[src/rtl/conv_pkg.sv]
// Shared types and elaboration-time helpers for the conv row path.
package conv_pkg;

   localparam int unsigned DEF_DATA_WIDTH = 8;
   localparam int unsigned DEF_IW         = 7;

   // One lane word: IW pixels of DATA_WIDTH bits.
   typedef logic [DEF_IW-1:0][DEF_DATA_WIDTH-1:0] lane_word_t;

   typedef enum logic [2:0] {
      ST_IDLE,
      ST_PAD_T,
      ST_DATA,
      ST_PAD_B,
      ST_NEXT,
      ST_DRAIN
   } feeder_state_e;

   // Ceiling division.
   function automatic int unsigned ceil(input int unsigned num, input int unsigned den);
      return (num + den - 1) / den;
   endfunction

   // Bits needed to hold v distinct values; never less than 1.
   function automatic int unsigned log2(input int unsigned v);
      int unsigned r;
      r = 0;
      for (int unsigned i = 0; i < 32; i++) begin
         if ((64'd1 << i) < 64'(v)) r = i + 1;
      end
      return (r == 0) ? 1 : r;
   endfunction

   function automatic int unsigned max3(input int unsigned a, input int unsigned b,
                                        input int unsigned c);
      int unsigned m;
      m = (a > b) ? a : b;
      return (m > c) ? m : c;
   endfunction

endpackage

[src/rtl/row_feeder_addr_gen.sv]
// Word/row/batch counters and the RAM word-address register for the row feeder.
module row_feeder_addr_gen
   import conv_pkg::*;
#(
   parameter int unsigned ADDR_WIDTH    = 32,
   parameter int unsigned BATCH_WIDTH   = 8,
   parameter int unsigned WORDS_PER_ROW = 512,
   parameter int unsigned ROW_CW        = 5
) (
   input  logic                   clk,
   input  logic                   rstn,
   input  logic                   i_load,        // start accepted: capture base, clear counters
   input  logic [ADDR_WIDTH-1:0]  i_base,
   input  logic                   i_advance,     // one word issued in the current phase
   input  logic                   i_addr_inc,    // that word was a RAM read
   input  logic [ROW_CW-1:0]      i_row_term,    // last row index of the current phase
   input  logic                   i_batch_adv,
   input  logic [BATCH_WIDTH-1:0] i_batch_term,
   input  logic                   i_rewind,      // loop mode: address back to base
   output logic [ADDR_WIDTH-1:0]  o_addr,
   output logic                   o_phase_last,
   output logic                   o_batch_last
);

   localparam int unsigned        WORD_CW   = log2(WORDS_PER_ROW);
   localparam logic [WORD_CW-1:0] WORD_TERM = WORD_CW'(WORDS_PER_ROW - 1);

   logic [WORD_CW-1:0]     r_word;
   logic [ROW_CW-1:0]      r_row;
   logic [BATCH_WIDTH-1:0] r_batch;
   logic [ADDR_WIDTH-1:0]  r_addr;
   logic [ADDR_WIDTH-1:0]  r_base;
   logic                   w_word_last;
   logic                   w_row_last;

   assign w_word_last  = (r_word == WORD_TERM);
   assign w_row_last   = (r_row == i_row_term);
   assign o_phase_last = w_word_last & w_row_last;
   assign o_batch_last = (r_batch == i_batch_term);
   assign o_addr       = r_addr;

   // Word counter wraps into the row counter; the row counter wraps at the end of a phase.
   always_ff @(posedge clk) begin
      if (!rstn || i_load) begin
         r_word <= '0;
         r_row  <= '0;
      end else if (i_advance) begin
         if (w_word_last) begin
            r_word <= '0;
            r_row  <= w_row_last ? '0 : r_row + 1'b1;
         end else begin
            r_word <= r_word + 1'b1;
         end
      end
   end

   // Batch counter, stepped once per pass through NEXT.
   always_ff @(posedge clk) begin
      if (!rstn || i_load) begin
         r_batch <= '0;
      end else if (i_batch_adv) begin
         r_batch <= o_batch_last ? '0 : r_batch + 1'b1;
      end
   end

   // Address register: contiguous across rows and batches, rewound only in loop mode.
   always_ff @(posedge clk) begin
      if (!rstn) begin
         r_base <= '0;
         r_addr <= '0;
      end else if (i_load) begin
         r_base <= i_base;
         r_addr <= i_base;
      end else if (i_rewind) begin
         r_addr <= r_base;
      end else if (i_addr_inc) begin
         r_addr <= r_addr + 1'b1;
      end
   end

endmodule

[src/rtl/row_feeder_ctrl.sv]
// Multi-lane row producer: streams padded feature-map rows from a 1-cycle RAM into LANES FIFOs.
module row_feeder_ctrl
   import conv_pkg::*;
#(
   parameter int unsigned DATA_WIDTH    = 8,
   parameter int unsigned LANES         = 2,
   parameter int unsigned IW            = 7,
   parameter int unsigned ROWS          = 25,
   parameter int unsigned WORDS_PER_ROW = 512,
   parameter int unsigned PAD_TOP       = 1,
   parameter int unsigned PAD_BOT       = 1,
   parameter int unsigned ADDR_WIDTH    = 32,
   parameter int unsigned BATCH_WIDTH   = 8
) (
   input  logic                           clk,
   input  logic                           rstn,
   input  logic                           start,
   input  logic                           abort,
   input  logic [ADDR_WIDTH-1:0]          cfg_base,
   input  logic [BATCH_WIDTH-1:0]         cfg_batches,
   output logic                           mem_rd_en,
   output logic [ADDR_WIDTH-1:0]          mem_addr,
   input  logic [LANES*IW*DATA_WIDTH-1:0] mem_rd_data,
   input  logic [LANES-1:0]               fifo_full,
   output logic [LANES-1:0]               fifo_wren,
   output logic [LANES*IW*DATA_WIDTH-1:0] fifo_din,
   output logic                           busy,
   output logic                           done
);

   localparam int unsigned       ROW_CW    = log2(max3(PAD_TOP, ROWS, PAD_BOT) + 1);
   localparam logic [ROW_CW-1:0] TOP_TERM  = ROW_CW'((PAD_TOP > 0) ? PAD_TOP - 1 : 0);
   localparam logic [ROW_CW-1:0] DATA_TERM = ROW_CW'((ROWS > 0) ? ROWS - 1 : 0);
   localparam logic [ROW_CW-1:0] BOT_TERM  = ROW_CW'((PAD_BOT > 0) ? PAD_BOT - 1 : 0);

   feeder_state_e          r_state;
   feeder_state_e          w_next;
   logic                   r_ret_vld;
   logic [BATCH_WIDTH-1:0] r_batches;

   logic                   w_ok;
   logic                   w_loop;
   logic                   w_issue_pad;
   logic                   w_issue_rd;
   logic                   w_load;
   logic                   w_rewind;
   logic                   w_batch_adv;
   logic                   w_done;
   logic [ROW_CW-1:0]      w_row_term;
   logic [BATCH_WIDTH-1:0] w_batch_term;
   logic                   w_phase_last;
   logic                   w_batch_last;
   logic [ADDR_WIDTH-1:0]  w_addr;

   assign w_ok         = ~(|fifo_full);
   assign w_loop       = (r_batches == '0);
   assign w_batch_term = r_batches - 1'b1;

   row_feeder_addr_gen #(
      .ADDR_WIDTH    (ADDR_WIDTH),
      .BATCH_WIDTH   (BATCH_WIDTH),
      .WORDS_PER_ROW (WORDS_PER_ROW),
      .ROW_CW        (ROW_CW)
   ) u_addr_gen (
      .clk          (clk),
      .rstn         (rstn),
      .i_load       (w_load),
      .i_base       (cfg_base),
      .i_advance    (w_issue_pad | w_issue_rd),
      .i_addr_inc   (w_issue_rd),
      .i_row_term   (w_row_term),
      .i_batch_adv  (w_batch_adv),
      .i_batch_term (w_batch_term),
      .i_rewind     (w_rewind),
      .o_addr       (w_addr),
      .o_phase_last (w_phase_last),
      .o_batch_last (w_batch_last)
   );

   // State register.
   always_ff @(posedge clk) begin
      if (!rstn) r_state <= ST_IDLE;
      else       r_state <= w_next;
   end

   // Read-return pipeline and batch-count capture; abort drops the in-flight return.
   always_ff @(posedge clk) begin
      if (!rstn) begin
         r_ret_vld <= 1'b0;
         r_batches <= '0;
      end else begin
         r_ret_vld <= w_issue_rd & ~abort;
         if (w_load) r_batches <= cfg_batches;
      end
   end

   // Next-state and issue decode. Pad words wait one cycle behind a pending read return
   // so at most one FIFO write happens per cycle and word order is kept.
   always_comb begin
      w_next      = r_state;
      w_issue_pad = 1'b0;
      w_issue_rd  = 1'b0;
      w_load      = 1'b0;
      w_rewind    = 1'b0;
      w_batch_adv = 1'b0;
      w_done      = 1'b0;
      w_row_term  = '0;
      case (r_state)
         ST_IDLE: begin
            if (start) begin
               w_load = 1'b1;
               if (PAD_TOP > 0) w_next = ST_PAD_T;
               else             w_next = ST_DATA;
            end
         end
         ST_PAD_T: begin
            w_row_term = TOP_TERM;
            if (w_ok && !r_ret_vld) begin
               w_issue_pad = 1'b1;
               if (w_phase_last) w_next = ST_DATA;
            end
         end
         ST_DATA: begin
            w_row_term = DATA_TERM;
            if (w_ok) begin
               w_issue_rd = 1'b1;
               if (w_phase_last) begin
                  if (PAD_BOT > 0) w_next = ST_PAD_B;
                  else             w_next = ST_NEXT;
               end
            end
         end
         ST_PAD_B: begin
            w_row_term = BOT_TERM;
            if (w_ok && !r_ret_vld) begin
               w_issue_pad = 1'b1;
               if (w_phase_last) w_next = ST_NEXT;
            end
         end
         ST_NEXT: begin
            w_batch_adv = 1'b1;
            if (w_loop || !w_batch_last) begin
               w_rewind = w_loop;
               if (PAD_TOP > 0) w_next = ST_PAD_T;
               else             w_next = ST_DATA;
            end else begin
               w_next = ST_DRAIN;
            end
         end
         ST_DRAIN: begin
            if (!r_ret_vld) begin
               w_done = 1'b1;
               w_next = ST_IDLE;
            end
         end
         default: w_next = ST_IDLE;
      endcase
      if (abort) begin
         w_next = ST_IDLE;
         w_load = 1'b0;
         w_done = 1'b0;
      end
   end

   assign mem_rd_en = w_issue_rd;
   assign mem_addr  = w_issue_rd ? w_addr : '0;
   assign fifo_wren = {LANES{w_issue_pad | r_ret_vld}};
   assign fifo_din  = r_ret_vld ? mem_rd_data : '0;
   assign busy      = (r_state != ST_IDLE);
   assign done      = w_done;

endmodule

[config.mk]
export PLATFORM = asap7
export DESIGN_NAME = row_feeder_ctrl
export DESIGN_NICKNAME = d
export VERILOG_FILES = /design/src/rtl/conv_pkg.sv /design/src/rtl/row_feeder_addr_gen.sv /design/src/rtl/row_feeder_ctrl.sv
export SDC_FILE = /design/constraint.sdc
export NUM_CORES = 1
export LEC_CHECK = 0
export ABC_AREA = 1
export BUFFER_PORTS_ARGS = -buffer_cell BUFx4_ASAP7_75t_R
export CORE_MARGIN = 1
export CORE_UTILIZATION = 56
export CORNER = TC
export CTS_BUF_LIST = BUFx16f_ASAP7_75t_R
export DETAILED_ROUTE_END_ITERATION = 8
export HOLD_SLACK_MARGIN = 10.0
export PLACE_DENSITY = 0.94
export SLEW_MARGIN = 10
export SYNTH_ARGS = -nofsm -noshare
export SYNTH_HDL_FRONTEND = slang
export SYNTH_SLANG_ARGS = --single-unit
[constraint.sdc]
# times in ps, capacitances in fF
create_clock -name clk -period 500 [get_ports clk]
set_clock_uncertainty 10 [all_clocks]
set_input_delay 25 -clock clk [delete_from_list [all_inputs] [get_ports clk]]
set_output_delay 25 -clock clk [all_outputs]
set_load 5 [all_outputs]
==> flow_metrics.env, run 1 <==
export IMPL_cts_tree="built"
export IMPL_register_area_um2=28.6
export IMPL_critPathMaxStageDelay_ps=79
export IMPL_drv_cap=0
export IMPL_n_antenna_cell=0
export IMPL_power_share_clock_pct=31.5
export IMPL_syn_nets=1062
export IMPL_synth_compound_area_share_pct=22.8
export IMPL_final_core_util_pct=76.2
export IMPL_yosys_area_top_type="DFFHQNx1"
export IMPL_crit_fanout=57
export IMPL_worst_r2r_endpoint="u_addr_gen.o_addr[4]"
export IMPL_grt_pass1_wl_um=4530
export IMPL_rsz0062_at_grt="false"
export IMPL_multiInputGateArea_um2=66.8
export IMPL_endpoint="u_addr_gen.o_addr[4]"
export IMPL_crit_path_frequent_cell="NOR2x2"
export IMPL_fin_nets=1343
export IMPL_clock_latency_ps=49
export IMPL_nFillCells=925
export IMPL_setup_viol=0
export IMPL_tns_ps=0
export IMPL_p_leak_nw=154
export IMPL_synth_seq_cells=98
export IMPL_clk_pin_slew_ps=13
export IMPL_period_share_pct=95.8
export IMPL_drc_errors=0
export IMPL_synthAdderAreaFrac_pct=0
export IMPL_status="finished, final reports clean"
export IMPL_routedWlPerCell_um=2.32
export IMPL_power_density_mw_per_mm2=5750
export IMPL_overflow=0
export IMPL_via_per_inst=6.77
export IMPL_yosysWarnings=1
export IMPL_seq_area_frac_synth_pct=27.5
export IMPL_rows=50
export IMPL_worstHoldPathCells=4
export IMPL_first_global_vias=8327
export IMPL_cts_buffers=9
export IMPL_synthArstFlopShare_pct=0
export IMPL_syn_inst=904
export IMPL_yosys_area_share_simple_pct=35.1
export IMPL_p_switching_mw=0.253
export IMPL_drive_gt1_share_pct=49.7
export IMPL_final_max_slew_viol_count=0
export IMPL_dr_pass1_iters=4
export IMPL_synth_xor_area_share_pct=6.32
export IMPL_setup_worst_path_end_class="flip-flop"
export IMPL_crit_type="reg -> reg"
export IMPL_crit_start="r_batches[0]"
export IMPL_die_w_um=15.6
export IMPL_drtIter0Drc=162
export IMPL_crit_arrival_ps=500
export IMPL_finalWorstPathRequiredPeriod_ps=479
export IMPL_worstReg2RegStart="r_batches[0]"
export IMPL_io_pins=307
export IMPL_rrSetupSlack_ps=21
export IMPL_reg2regPathDepth=9
export IMPL_tightest_slew_ps=200
export IMPL_dp_hpwl_um=2410
export IMPL_routabilityCongestion=0.576
export IMPL_synthTopCellsByArea="DFFHQNx1 27%, AND2x2 13%, NOR2x1 9.3%, AO21x1 7.4%, XOR2x2 5.4%"
export IMPL_slew_headroom_pct=37.5
export IMPL_synth_distinct_cells=34
export IMPL_syn_mean_instance_area_um2=0.115
export IMPL_groute_usage_overall_pct=14.7
export IMPL_htreeDepth=3
export IMPL_cts_sinks=98
export IMPL_cp_cell_sequence="NAND2x2 -> NOR2x2 -> NAND3x2 -> NOR2x2 -> NOR2x2 -> AND2x4 -> INVx1 -> OA21x2 -> AOI21x1"
export IMPL_core_area_um2=183
export IMPL_worst_setup_path_start_kind="flip-flop"
export IMPL_internal_power_mw=0.547
export IMPL_ant_nets=0
export IMPL_crit_slowest_cell="DFFHQNx1"
export IMPL_routedLengthm2_um=968
export IMPL_synth_comb_area_leader="simple AND/OR/NAND/NOR gates"
export IMPL_p_seq_share_pct=37.8
export IMPL_finalHoldViolCount=0
export IMPL_die_area_um2=244
export IMPL_cts_path_max_buffers=2
export IMPL_ir_drop_v=0.00246
export IMPL_hold_class="in -> reg"
export IMPL_via_count=8737
export IMPL_area_growth_pct=33.9
export IMPL_comb_power_share_pct=30.7
export IMPL_die_y_um=15.6
export IMPL_portBuffers=306
export IMPL_synth_top_area_share_pct=27.5
export IMPL_syn_area_um2=104
export IMPL_initial_utilization_pct=56.9
export IMPL_ys_flop_type="DFFHQNx1"
export IMPL_drt_wl_total_um=2990
export IMPL_ctsResizeCount=0
export IMPL_switching_share_pct=31.6
export IMPL_required_ps=521
export IMPL_fmax_mhz=2090
export IMPL_clock_root_buffer="BUFx16f"
export IMPL_grt_max_degree=113
export IMPL_m3_length_um=1370
export IMPL_wl_m4_um=405
[power by group through the flow]
stage | Sequential (mW) | Combinational, mW | Clock [mW]
6_report | 0.303 | 0.246 | 0.252
5_1_grt | 0.304 | 0.256 | 0.259
4_1_cts | 0.303 | 0.245 | 0.252
3_5_place_dp | 0.309 | 0.242 | 0
3_3_place_gp | 0.308 | 0.239 | 0
2_1_floorplan | 0.299 | 0.204 | 0
[cell families (layout without fill, tap and decap cells)]
kind of cell,count (synthesis),after routing
AO/OA/AOI/OAI,222,222
XOR/XNOR,41,41
buffers and inverters,146,432
flip-flops,98,98
AND/OR/NAND/NOR,397,397
[worst min-delay path by stage]
stage	end	from	slack (ps)
after global routing	u_addr_gen.r_base[3]	cfg_base[3]	11
after detailed placement	u_addr_gen.r_base[2]	u_addr_gen.r_base[2]	41
final	u_addr_gen.r_base[3]	cfg_base[3]	11
after floorplan	u_addr_gen.o_addr[31]	cfg_base[31]	24
after CTS	r_state[0]	abort	10
after global placement	u_addr_gen.r_base[3]	u_addr_gen.r_base[3]	40
[placed cells by master (no fill, tap or decap), types with 22 or more instances in the layout]
| cell type | Yosys | final |
|---|---|---|
| XOR2x2 | 35 | 35 |
| INVx1 | 85 | 85 |
| NOR2x1 | 111 | 111 |
| AO21x1 | 88 | 88 |
| AND2x2 | 156 | 156 |
| BUFx4 | 0 | 306 |
| OA21x2 | 31 | 31 |
| AOI21x1 | 41 | 41 |
| NAND2x1 | 42 | 42 |
| AND3x1 | 31 | 31 |
| AO22x1 | 22 | 22 |
| DFFHQNx1 | 98 | 98 |
| OAI21x1 | 29 | 29 |
[final cells by class]
| class | count | share of cell area [%] |
|---|---|---|
| Sequential cell | 98 | 20.5 |
| Timing Repair Buffer | 327 | 23.6 |
| Inverter | 89 | 2.86 |
| Clock buffer | 11 | 2.53 |
| Clock inverter | 5 | 0.418 |
| Tap cell | 100 | 2.09 |
| Multi-Input combinational cell | 660 | 47.9 |
[what timing repair did]
| action | in CTS | in global routing |
|---|---|---|
| endpoints found under the hold margin | 13 | 0 |
| setup buffers | 0 | 0 |
| hold buffers | 12 | 0 |
[registers in the layout, summed over array words and instances, names as in the netlist]
register            count
r_batches               8
r_ret_vld               1
r_state                 3
u_addr_gen.o_addr      32
u_addr_gen.r_base      32
u_addr_gen.r_batch      8
u_addr_gen.r_row        5
u_addr_gen.r_word       9
[Yosys cell counts (all sizes together), types with 8 or more instances]
library cell and n:
AO21 88, AO22 22, XOR2 35, NAND2 44
AOI21 41, BUF 57, NAND3 8, OA21 31
OR3 19, OAI21 29, AND3 31, INV 89
NOR2 115, AND2 158, DFFHQN 98
[metrics by stage]
stage	hold slack (ps)	std cells	power (mW)	worst slack (ps)	cell area (µm²)
global route	10.9	1290	0.820	3.39	139
CTS	10.4	1290	0.800	27.8	139
floorplan	24.1	904	0.502	174	104
global placement	40.4	1262	0.547	41.4	134
finish	11.5	1290	0.801	21.0	139
detailed placement	40.9	1262	0.551	30.6	134
[worst max-delay path: cells and delay by family, from the launching register on]
| kind | cells | cell delay (ps) |
|---|---|---|
| AO/OA/AOI/OAI | 2 | 50 |
| flip-flops | 1 | 79 |
| buffers and inverters | 1 | 61 |
| AND/OR/NAND/NOR | 6 | 243 |
[routing by layer]
metal | up-vias | track usage [%] | share of wire (%)
M6 | 0 | 0 | 0
M7 | - | 0 | 0
M2 | 4434 | 29.2 | 32
M3 | 661 | 29.0 | 46
M5 | 0 | 7.53 | 8.2
M1 | 3479 | - | -
M4 | 163 | 6.50 | 14
No activity file was read; power rests on OpenSTA's default activity.
==> run 2, diff against run 1 <==
--- a/config.mk
+++ b/config.mk
@@ -5,15 +5,14 @@
 export SDC_FILE = /design/constraint.sdc
 export NUM_CORES = 1
 export LEC_CHECK = 0
-export ABC_AREA = 1
 export BUFFER_PORTS_ARGS = -buffer_cell BUFx4_ASAP7_75t_R
 export CORE_MARGIN = 1
-export CORE_UTILIZATION = 56
+export CORE_UTILIZATION = 54
 export CORNER = TC
 export CTS_BUF_LIST = BUFx16f_ASAP7_75t_R
 export DETAILED_ROUTE_END_ITERATION = 8
 export HOLD_SLACK_MARGIN = 10.0
-export PLACE_DENSITY = 0.94
+export PLACE_DENSITY = 0.93
 export SLEW_MARGIN = 10
 export SYNTH_ARGS = -nofsm -noshare
 export SYNTH_HDL_FRONTEND = slang
==> run 2 against run 1 <==
Design area is 6.2% lower. Core utilization is 0.37 points higher. Global-route usage shrank 0.25 points. Clock-buffer cell count fell by 2. Die area down 4.7%. Sequential power is 12% lower. Wire length shrank 4.7%. Worst hold slack better by 3.2 ps. Synthesized area decreased by 8.8%. Critical path type unchanged. Critical endpoint is now u_addr_gen.o_addr[27].
==> flow_metrics.env, run 2 <==
export IMPL_status="finished, final reports clean"
export IMPL_overflow=0
export IMPL_wl_m4_um=428
export IMPL_first_global_vias=7893
export IMPL_routabilityCongestion=0.594
export IMPL_drc_errors=0
export IMPL_drtIter0Drc=265
export IMPL_dr_pass1_iters=4
export IMPL_ir_drop_v=0.00231
export IMPL_die_w_um=15.3
export IMPL_via_per_inst=7.19
export IMPL_reg2regPathDepth=8
export IMPL_highest_layer="M5"
export IMPL_finalWorstPathRequiredPeriod_ps=437
export IMPL_cts_buffers=9
export IMPL_ant_nets=0
export IMPL_dp_hpwl_um=2220
export IMPL_synth_distinct_cells=35
export IMPL_io_pins=307
export IMPL_endpoint="u_addr_gen.o_addr[27]"
export IMPL_drv_cap=0
export IMPL_die_area_um2=233
export IMPL_worst_r2r_endpoint="u_addr_gen.o_addr[27]"
export IMPL_via_count=8473
export IMPL_syn_inst=782
export IMPL_drt_wl_total_um=2850
export IMPL_total_power_mw=0.616
export IMPL_synth_seq_cells=98
export IMPL_m3_length_um=1290
export IMPL_portBuffers=306
export IMPL_synth_most_common_cell="AND2x2"
export IMPL_period_share_pct=87.4
export IMPL_cts_setup_buffers=0
export IMPL_syn_nets=940
export IMPL_power_density_mw_per_mm2=4710
export IMPL_crit_type="reg -> reg"
export IMPL_drive_gt1_share_pct=60.9
export IMPL_syn_area_um2=94.9
export IMPL_final_core_util_pct=76.5
export IMPL_synthTopCellsByArea="DFFHQNx1 30%, AND2x2 14%, OA211x2 8.0%, NAND2x1 6.2%, BUFx2 4.5%"
export IMPL_rsz0062_at_grt="false"
export IMPL_rrSetupSlack_ps=63
export IMPL_n_antenna_cell=0
export IMPL_initial_utilization_pct=55.6
export IMPL_setup_worst_path_end_class="flip-flop"
export IMPL_grt_max_degree=114
export IMPL_cts_path_max_buffers=2
export IMPL_fin_nets=1235
export IMPL_cts_sinks=98
export IMPL_finalHoldViolCount=0
export IMPL_rows=48
export IMPL_syn_mean_instance_area_um2=0.121
export IMPL_required_ps=533
export IMPL_die_y_um=15.3
export IMPL_ys_flop_type="DFFHQNx1"
export IMPL_synthArstFlopShare_pct=0
export IMPL_clock_root_buffer="BUFx16f"
export IMPL_synth_top_area_share_pct=30.1
export IMPL_routedLengthm2_um=936
export IMPL_clock_latency_ps=51
export IMPL_core_area_um2=171
export IMPL_htreeDepth=3
export IMPL_seq_area_frac_synth_pct=30.1
export IMPL_p_leak_nw=147
export IMPL_worst_setup_path_start_kind="flip-flop"
export IMPL_final_common_cell="BUFx4"
export IMPL_crit_start="r_state[0]"
export IMPL_cts_tree="built"
export IMPL_crit_fanout=22
export IMPL_groute_usage_overall_pct=14.5
export IMPL_slew_headroom_pct=24.9
export IMPL_setup_viol=0
export IMPL_hold_class="in -> reg"
export IMPL_area_growth_pct=37.7
export IMPL_crit_arrival_ps=471
export IMPL_tns_ps=0
export IMPL_grt_pass1_wl_um=4200
export IMPL_final_max_slew_viol_count=0
export IMPL_worstReg2RegStart="r_state[0]"
export IMPL_layout_common_cells="306 x BUFx4, 149 x AND2x2, 98 x DFFHQNx1"
export IMPL_yosys_area_top_type="DFFHQNx1"
export IMPL_fmax_mhz=2290
export IMPL_routedWlPerCell_um=2.42
export IMPL_synthTopCellsByCount="149 x AND2x2, 98 x DFFHQNx1, 67 x NAND2x1"
export IMPL_yosysWarnings=1
export IMPL_tightest_slew_ps=240
export IMPL_clk_pin_slew_ps=12
run 2: cell type report:
class	count	area, µm²
clock buffers	9	2.89
clock inverters	7	0.467
fillers	769	40.1
inverters	39	1.74
multi-input cells	580	59.6
flip-flops and latches	98	28.6
well taps	96	2.80
repair buffers	349	34.6
run 2: per-stage QoR:
stage          cell area, µm²  instances  hold slack [ps]  worst slack [ps]
2_1_floorplan            94.9        782             24.7               144
3_3_place_gp              125       1134             42.8              78.3
3_5_place_dp              125       1134             44.1              69.4
4_1_cts                   131       1178             11.9              70.3
5_1_grt                   131       1178             13.6              49.2
6_report                  131       1178             14.6              62.9
run 2: logic make-up after synthesis:
logic type	count (synthesis)	share of synthesized area, %
AND/OR/NAND/NOR	372	35.5
AO/OA/AOI/OAI	174	21.6
buffers and inverters	104	7.10
flip-flops	98	30.1
XOR/XNOR	34	5.75
run 2: layer usage:
metal	GRT usage [%]	vias up
M7	0	-
M6	0	0
M5	6.77	0
M4	5.81	167
M3	27.9	705
M2	30.5	4328
M1	-	3273
run 2: timing repair:
action                                 4_1_cts  5_1_grt
endpoints found under the hold margin       30        0
resized for setup                            0        0
hold buffers                                28        0
run 2: how the worst min path moves through the flow:
| stage | start | to | slack [ps] | cells past startpoint |
|---|---|---|---|---|
| 2_1_floorplan | cfg_base[0] | u_addr_gen.r_base[0] | 25 | 2 |
| 3_3_place_gp | u_addr_gen.r_base[0] | u_addr_gen.r_base[0] | 43 | 1 |
| 3_5_place_dp | u_addr_gen.r_base[0] | u_addr_gen.r_base[0] | 44 | 1 |
| 4_1_cts | cfg_base[11] | u_addr_gen.o_addr[11] | 12 | 3 |
| 5_1_grt | cfg_base[11] | u_addr_gen.o_addr[11] | 14 | 3 |
| 6_report | cfg_base[12] | u_addr_gen.o_addr[12] | 15 | 3 |
run 2: critical path, stage by stage (launching register included):
cell and delay, ps:
DFFHQNx1 89, INVx1 50, OR4x1 51, INVx2 35, NOR3x1 63, BUFx6f 47, AO21x1 31, OR3x1 30
AND4x1 18
run 2: power by group:
part | internal (mW) | total, mW | leakage (nW) | switching [mW]
clock | 0.128 | 0.222 | 5.06 | 0.0937
sequential | 0.252 | 0.268 | 21.8 | 0.0162
combinational | 0.0764 | 0.126 | 121 | 0.0490
total | 0.457 | 0.616 | 147 | 0.159
==> run 3, diff against run 2 <==
==> constraint.sdc (replaced) <==
# times in ps, capacitances in fF
create_clock -name clk -period 500 [get_ports clk]
set_clock_uncertainty 10 [all_clocks]
set_input_delay 50 -clock clk [delete_from_list [all_inputs] [get_ports clk]]
set_output_delay 50 -clock clk [all_outputs]
set_load 5 [all_outputs]
==> run 3 against run 2 <==
Clock power down 2%. Die area unchanged. Combinational power is 4% lower. Clock-buffer cell count is the same. Worst hold slack better by 12 ps. Cell count fell by 2.8%. Sequential share of layout area is 0.37 points higher. Non-clock buffer count down 31. Critical path depth unchanged. Power is 1.5% lower. Core utilization down 1.3 points. Wire length shrank 2.7%. Critical path type unchanged. Largest cell class unchanged.
==> flow_metrics.env, run 3 (synthesized netlist as in run 2, its figures left out) <==
export IMPL_status="finished, final reports clean"
export IMPL_ir_drop_v=0.00219
export IMPL_path_depth=8
export IMPL_nFillCells=840
export IMPL_drc_errors=0
export IMPL_die_w_um=15.3
export IMPL_portBuffers=306
export IMPL_final_common_cell="BUFx4"
export IMPL_rsz0062_at_grt="false"
export IMPL_fin_nets=1204
export IMPL_reg2regPathDepth=8
export IMPL_drive_gt1_share_pct=59.7
export IMPL_multiInputGateArea_um2=59.6
export IMPL_fmax_mhz=2260
export IMPL_cts_path_max_buffers=2
export IMPL_n_antenna_cell=0
export IMPL_overflow=0
export IMPL_routedLengthm2_um=918
export IMPL_finalHoldViolCount=0
export IMPL_crit_buf_inv=3
export IMPL_worst_r2r_endpoint="u_addr_gen.o_addr[27]"
export IMPL_tns_ps=0
export IMPL_dr_pass1_iters=4
export IMPL_cts_setup_buffers=0
export IMPL_final_core_util_pct=75.3
export IMPL_critPathMaxStageDelay_ps=88
export IMPL_worst_setup_path_start_kind="flip-flop"
export IMPL_period_share_pct=88.5
export IMPL_cts_tree="built"
export IMPL_finalWorstPathRequiredPeriod_ps=442
export IMPL_wl_m4_um=432
export IMPL_placed_area_um2=125
export IMPL_slew_headroom_pct=26.1
export IMPL_setup_worst_path_end_class="flip-flop"
export IMPL_postLayoutCellArea_um2=129
export IMPL_clock_root_buffer="BUFx16f"
export IMPL_required_ps=531
export IMPL_layout_common_cells="306 x BUFx4, 149 x AND2x2, 98 x DFFHQNx1"
export IMPL_die_y_um=15.3
export IMPL_first_global_vias=7604
export IMPL_routedWlPerCell_um=2.42
export IMPL_setup_viol=0
export IMPL_ant_nets=0
export IMPL_core_area_um2=171
export IMPL_rows=48
export IMPL_worstReg2RegStart="r_state[0]"
export IMPL_m3_length_um=1230
export IMPL_endpoint="u_addr_gen.o_addr[27]"
export IMPL_area_growth_pct=35.4
export IMPL_p_leak_nw=146
export IMPL_total_power_mw=0.607
export IMPL_power_density_mw_per_mm2=4720
export IMPL_drtIter0Drc=291
export IMPL_tightest_slew_ps=236
export IMPL_drv_cap=0
export IMPL_via_per_inst=7.30
export IMPL_cts_buffers=9
export IMPL_die_area_um2=233
export IMPL_crit_type="reg -> reg"
export IMPL_groute_usage_overall_pct=14.1
export IMPL_grt_pass1_wl_um=4100
export IMPL_ctsResizeCount=0
export IMPL_grt_max_degree=114
export IMPL_register_area_um2=28.6
export IMPL_rrSetupSlack_ps=58
export IMPL_crit_arrival_ps=474
export IMPL_drt_wl_total_um=2770
export IMPL_crit_start="r_state[0]"
export IMPL_hold_class="in -> reg"
export IMPL_holdBufCountCts=0
export IMPL_initial_utilization_pct=55.6
export IMPL_via_count=8363
export IMPL_cts_sinks=98
export IMPL_io_pins=307
export IMPL_final_max_slew_viol_count=0
export IMPL_routabilityCongestion=0.587
export IMPL_clk_pin_slew_ps=12
export IMPL_cp_cell_sequence="INVx1 -> OR4x1 -> INVx2 -> NOR3x1 -> BUFx6f -> AO21x1 -> OR3x1 -> AND4x1"
export IMPL_cpLargestDelayFamily="simple AND/OR/NAND/NOR gates"
export IMPL_crit_fanout=23
export IMPL_crit_slowest_cell="DFFHQNx1"
export IMPL_clock_latency_ps=48
export IMPL_htreeDepth=3
export IMPL_dp_hpwl_um=2190
-- run 3: worst min path at each step --
| stage | depth (start not counted) | endpoint | from | slack (ps) |
|---|---|---|---|---|
| 5_1_grt | 3 | u_addr_gen.r_base[0] | cfg_base[0] | 26 |
| 3_5_place_dp | 1 | u_addr_gen.r_base[0] | u_addr_gen.r_base[0] | 45 |
| 2_1_floorplan | 1 | u_addr_gen.r_base[0] | u_addr_gen.r_base[0] | 41 |
| 4_1_cts | 3 | u_addr_gen.r_base[0] | cfg_base[0] | 26 |
| 6_report | 3 | u_addr_gen.r_base[0] | cfg_base[0] | 26 |
| 3_3_place_gp | 1 | u_addr_gen.r_base[0] | u_addr_gen.r_base[0] | 44 |
-- run 3: stage by stage --
stage,worst slack (ps),instances,hold slack (ps)
final,57.6,1145,26.2
after global routing,47.1,1145,26.4
after CTS,68.2,1145,25.6
after detailed placement,72.1,1131,44.5
after global placement,81.7,1131,44.4
after floorplan,144,782,41.4
-- run 3: worst register-to-register path: stages, from the launching register on --
cell and delay (ps):
DFFHQNx1 88, INVx1 52, OR4x1 52, INVx2 37, NOR3x1 64, BUFx6f 46
AO21x1 40, OR3x1 29, AND4x1 18
-- run 3: cell type report --
class                   count  share of cell area [%]
well taps                  96                    2.18
clock inverters             5                   0.238
flip-flops and latches     98                    22.2
clock buffers               9                    2.25
repair buffers            318                    25.4
multi-input cells         580                    46.4
inverters                  39                    1.35
-- run 3: where the power goes --
group          internal, mW  switching (mW)
sequential            0.252          0.0162
combinational        0.0738          0.0474
clock                 0.126          0.0906
total                 0.452           0.154
-- run 3: routing by layer --
layer / track usage, % / up-vias / share of wire, %
M3: 26.5 / 715 / 44
M1: - / 3209 / -
M6: 0 / 0 / 0.11
M5: 6.08 / 3 / 6.7
M7: 0 / - / 0
M4: 5.60 / 162 / 16
M2: 31.1 / 4274 / 33
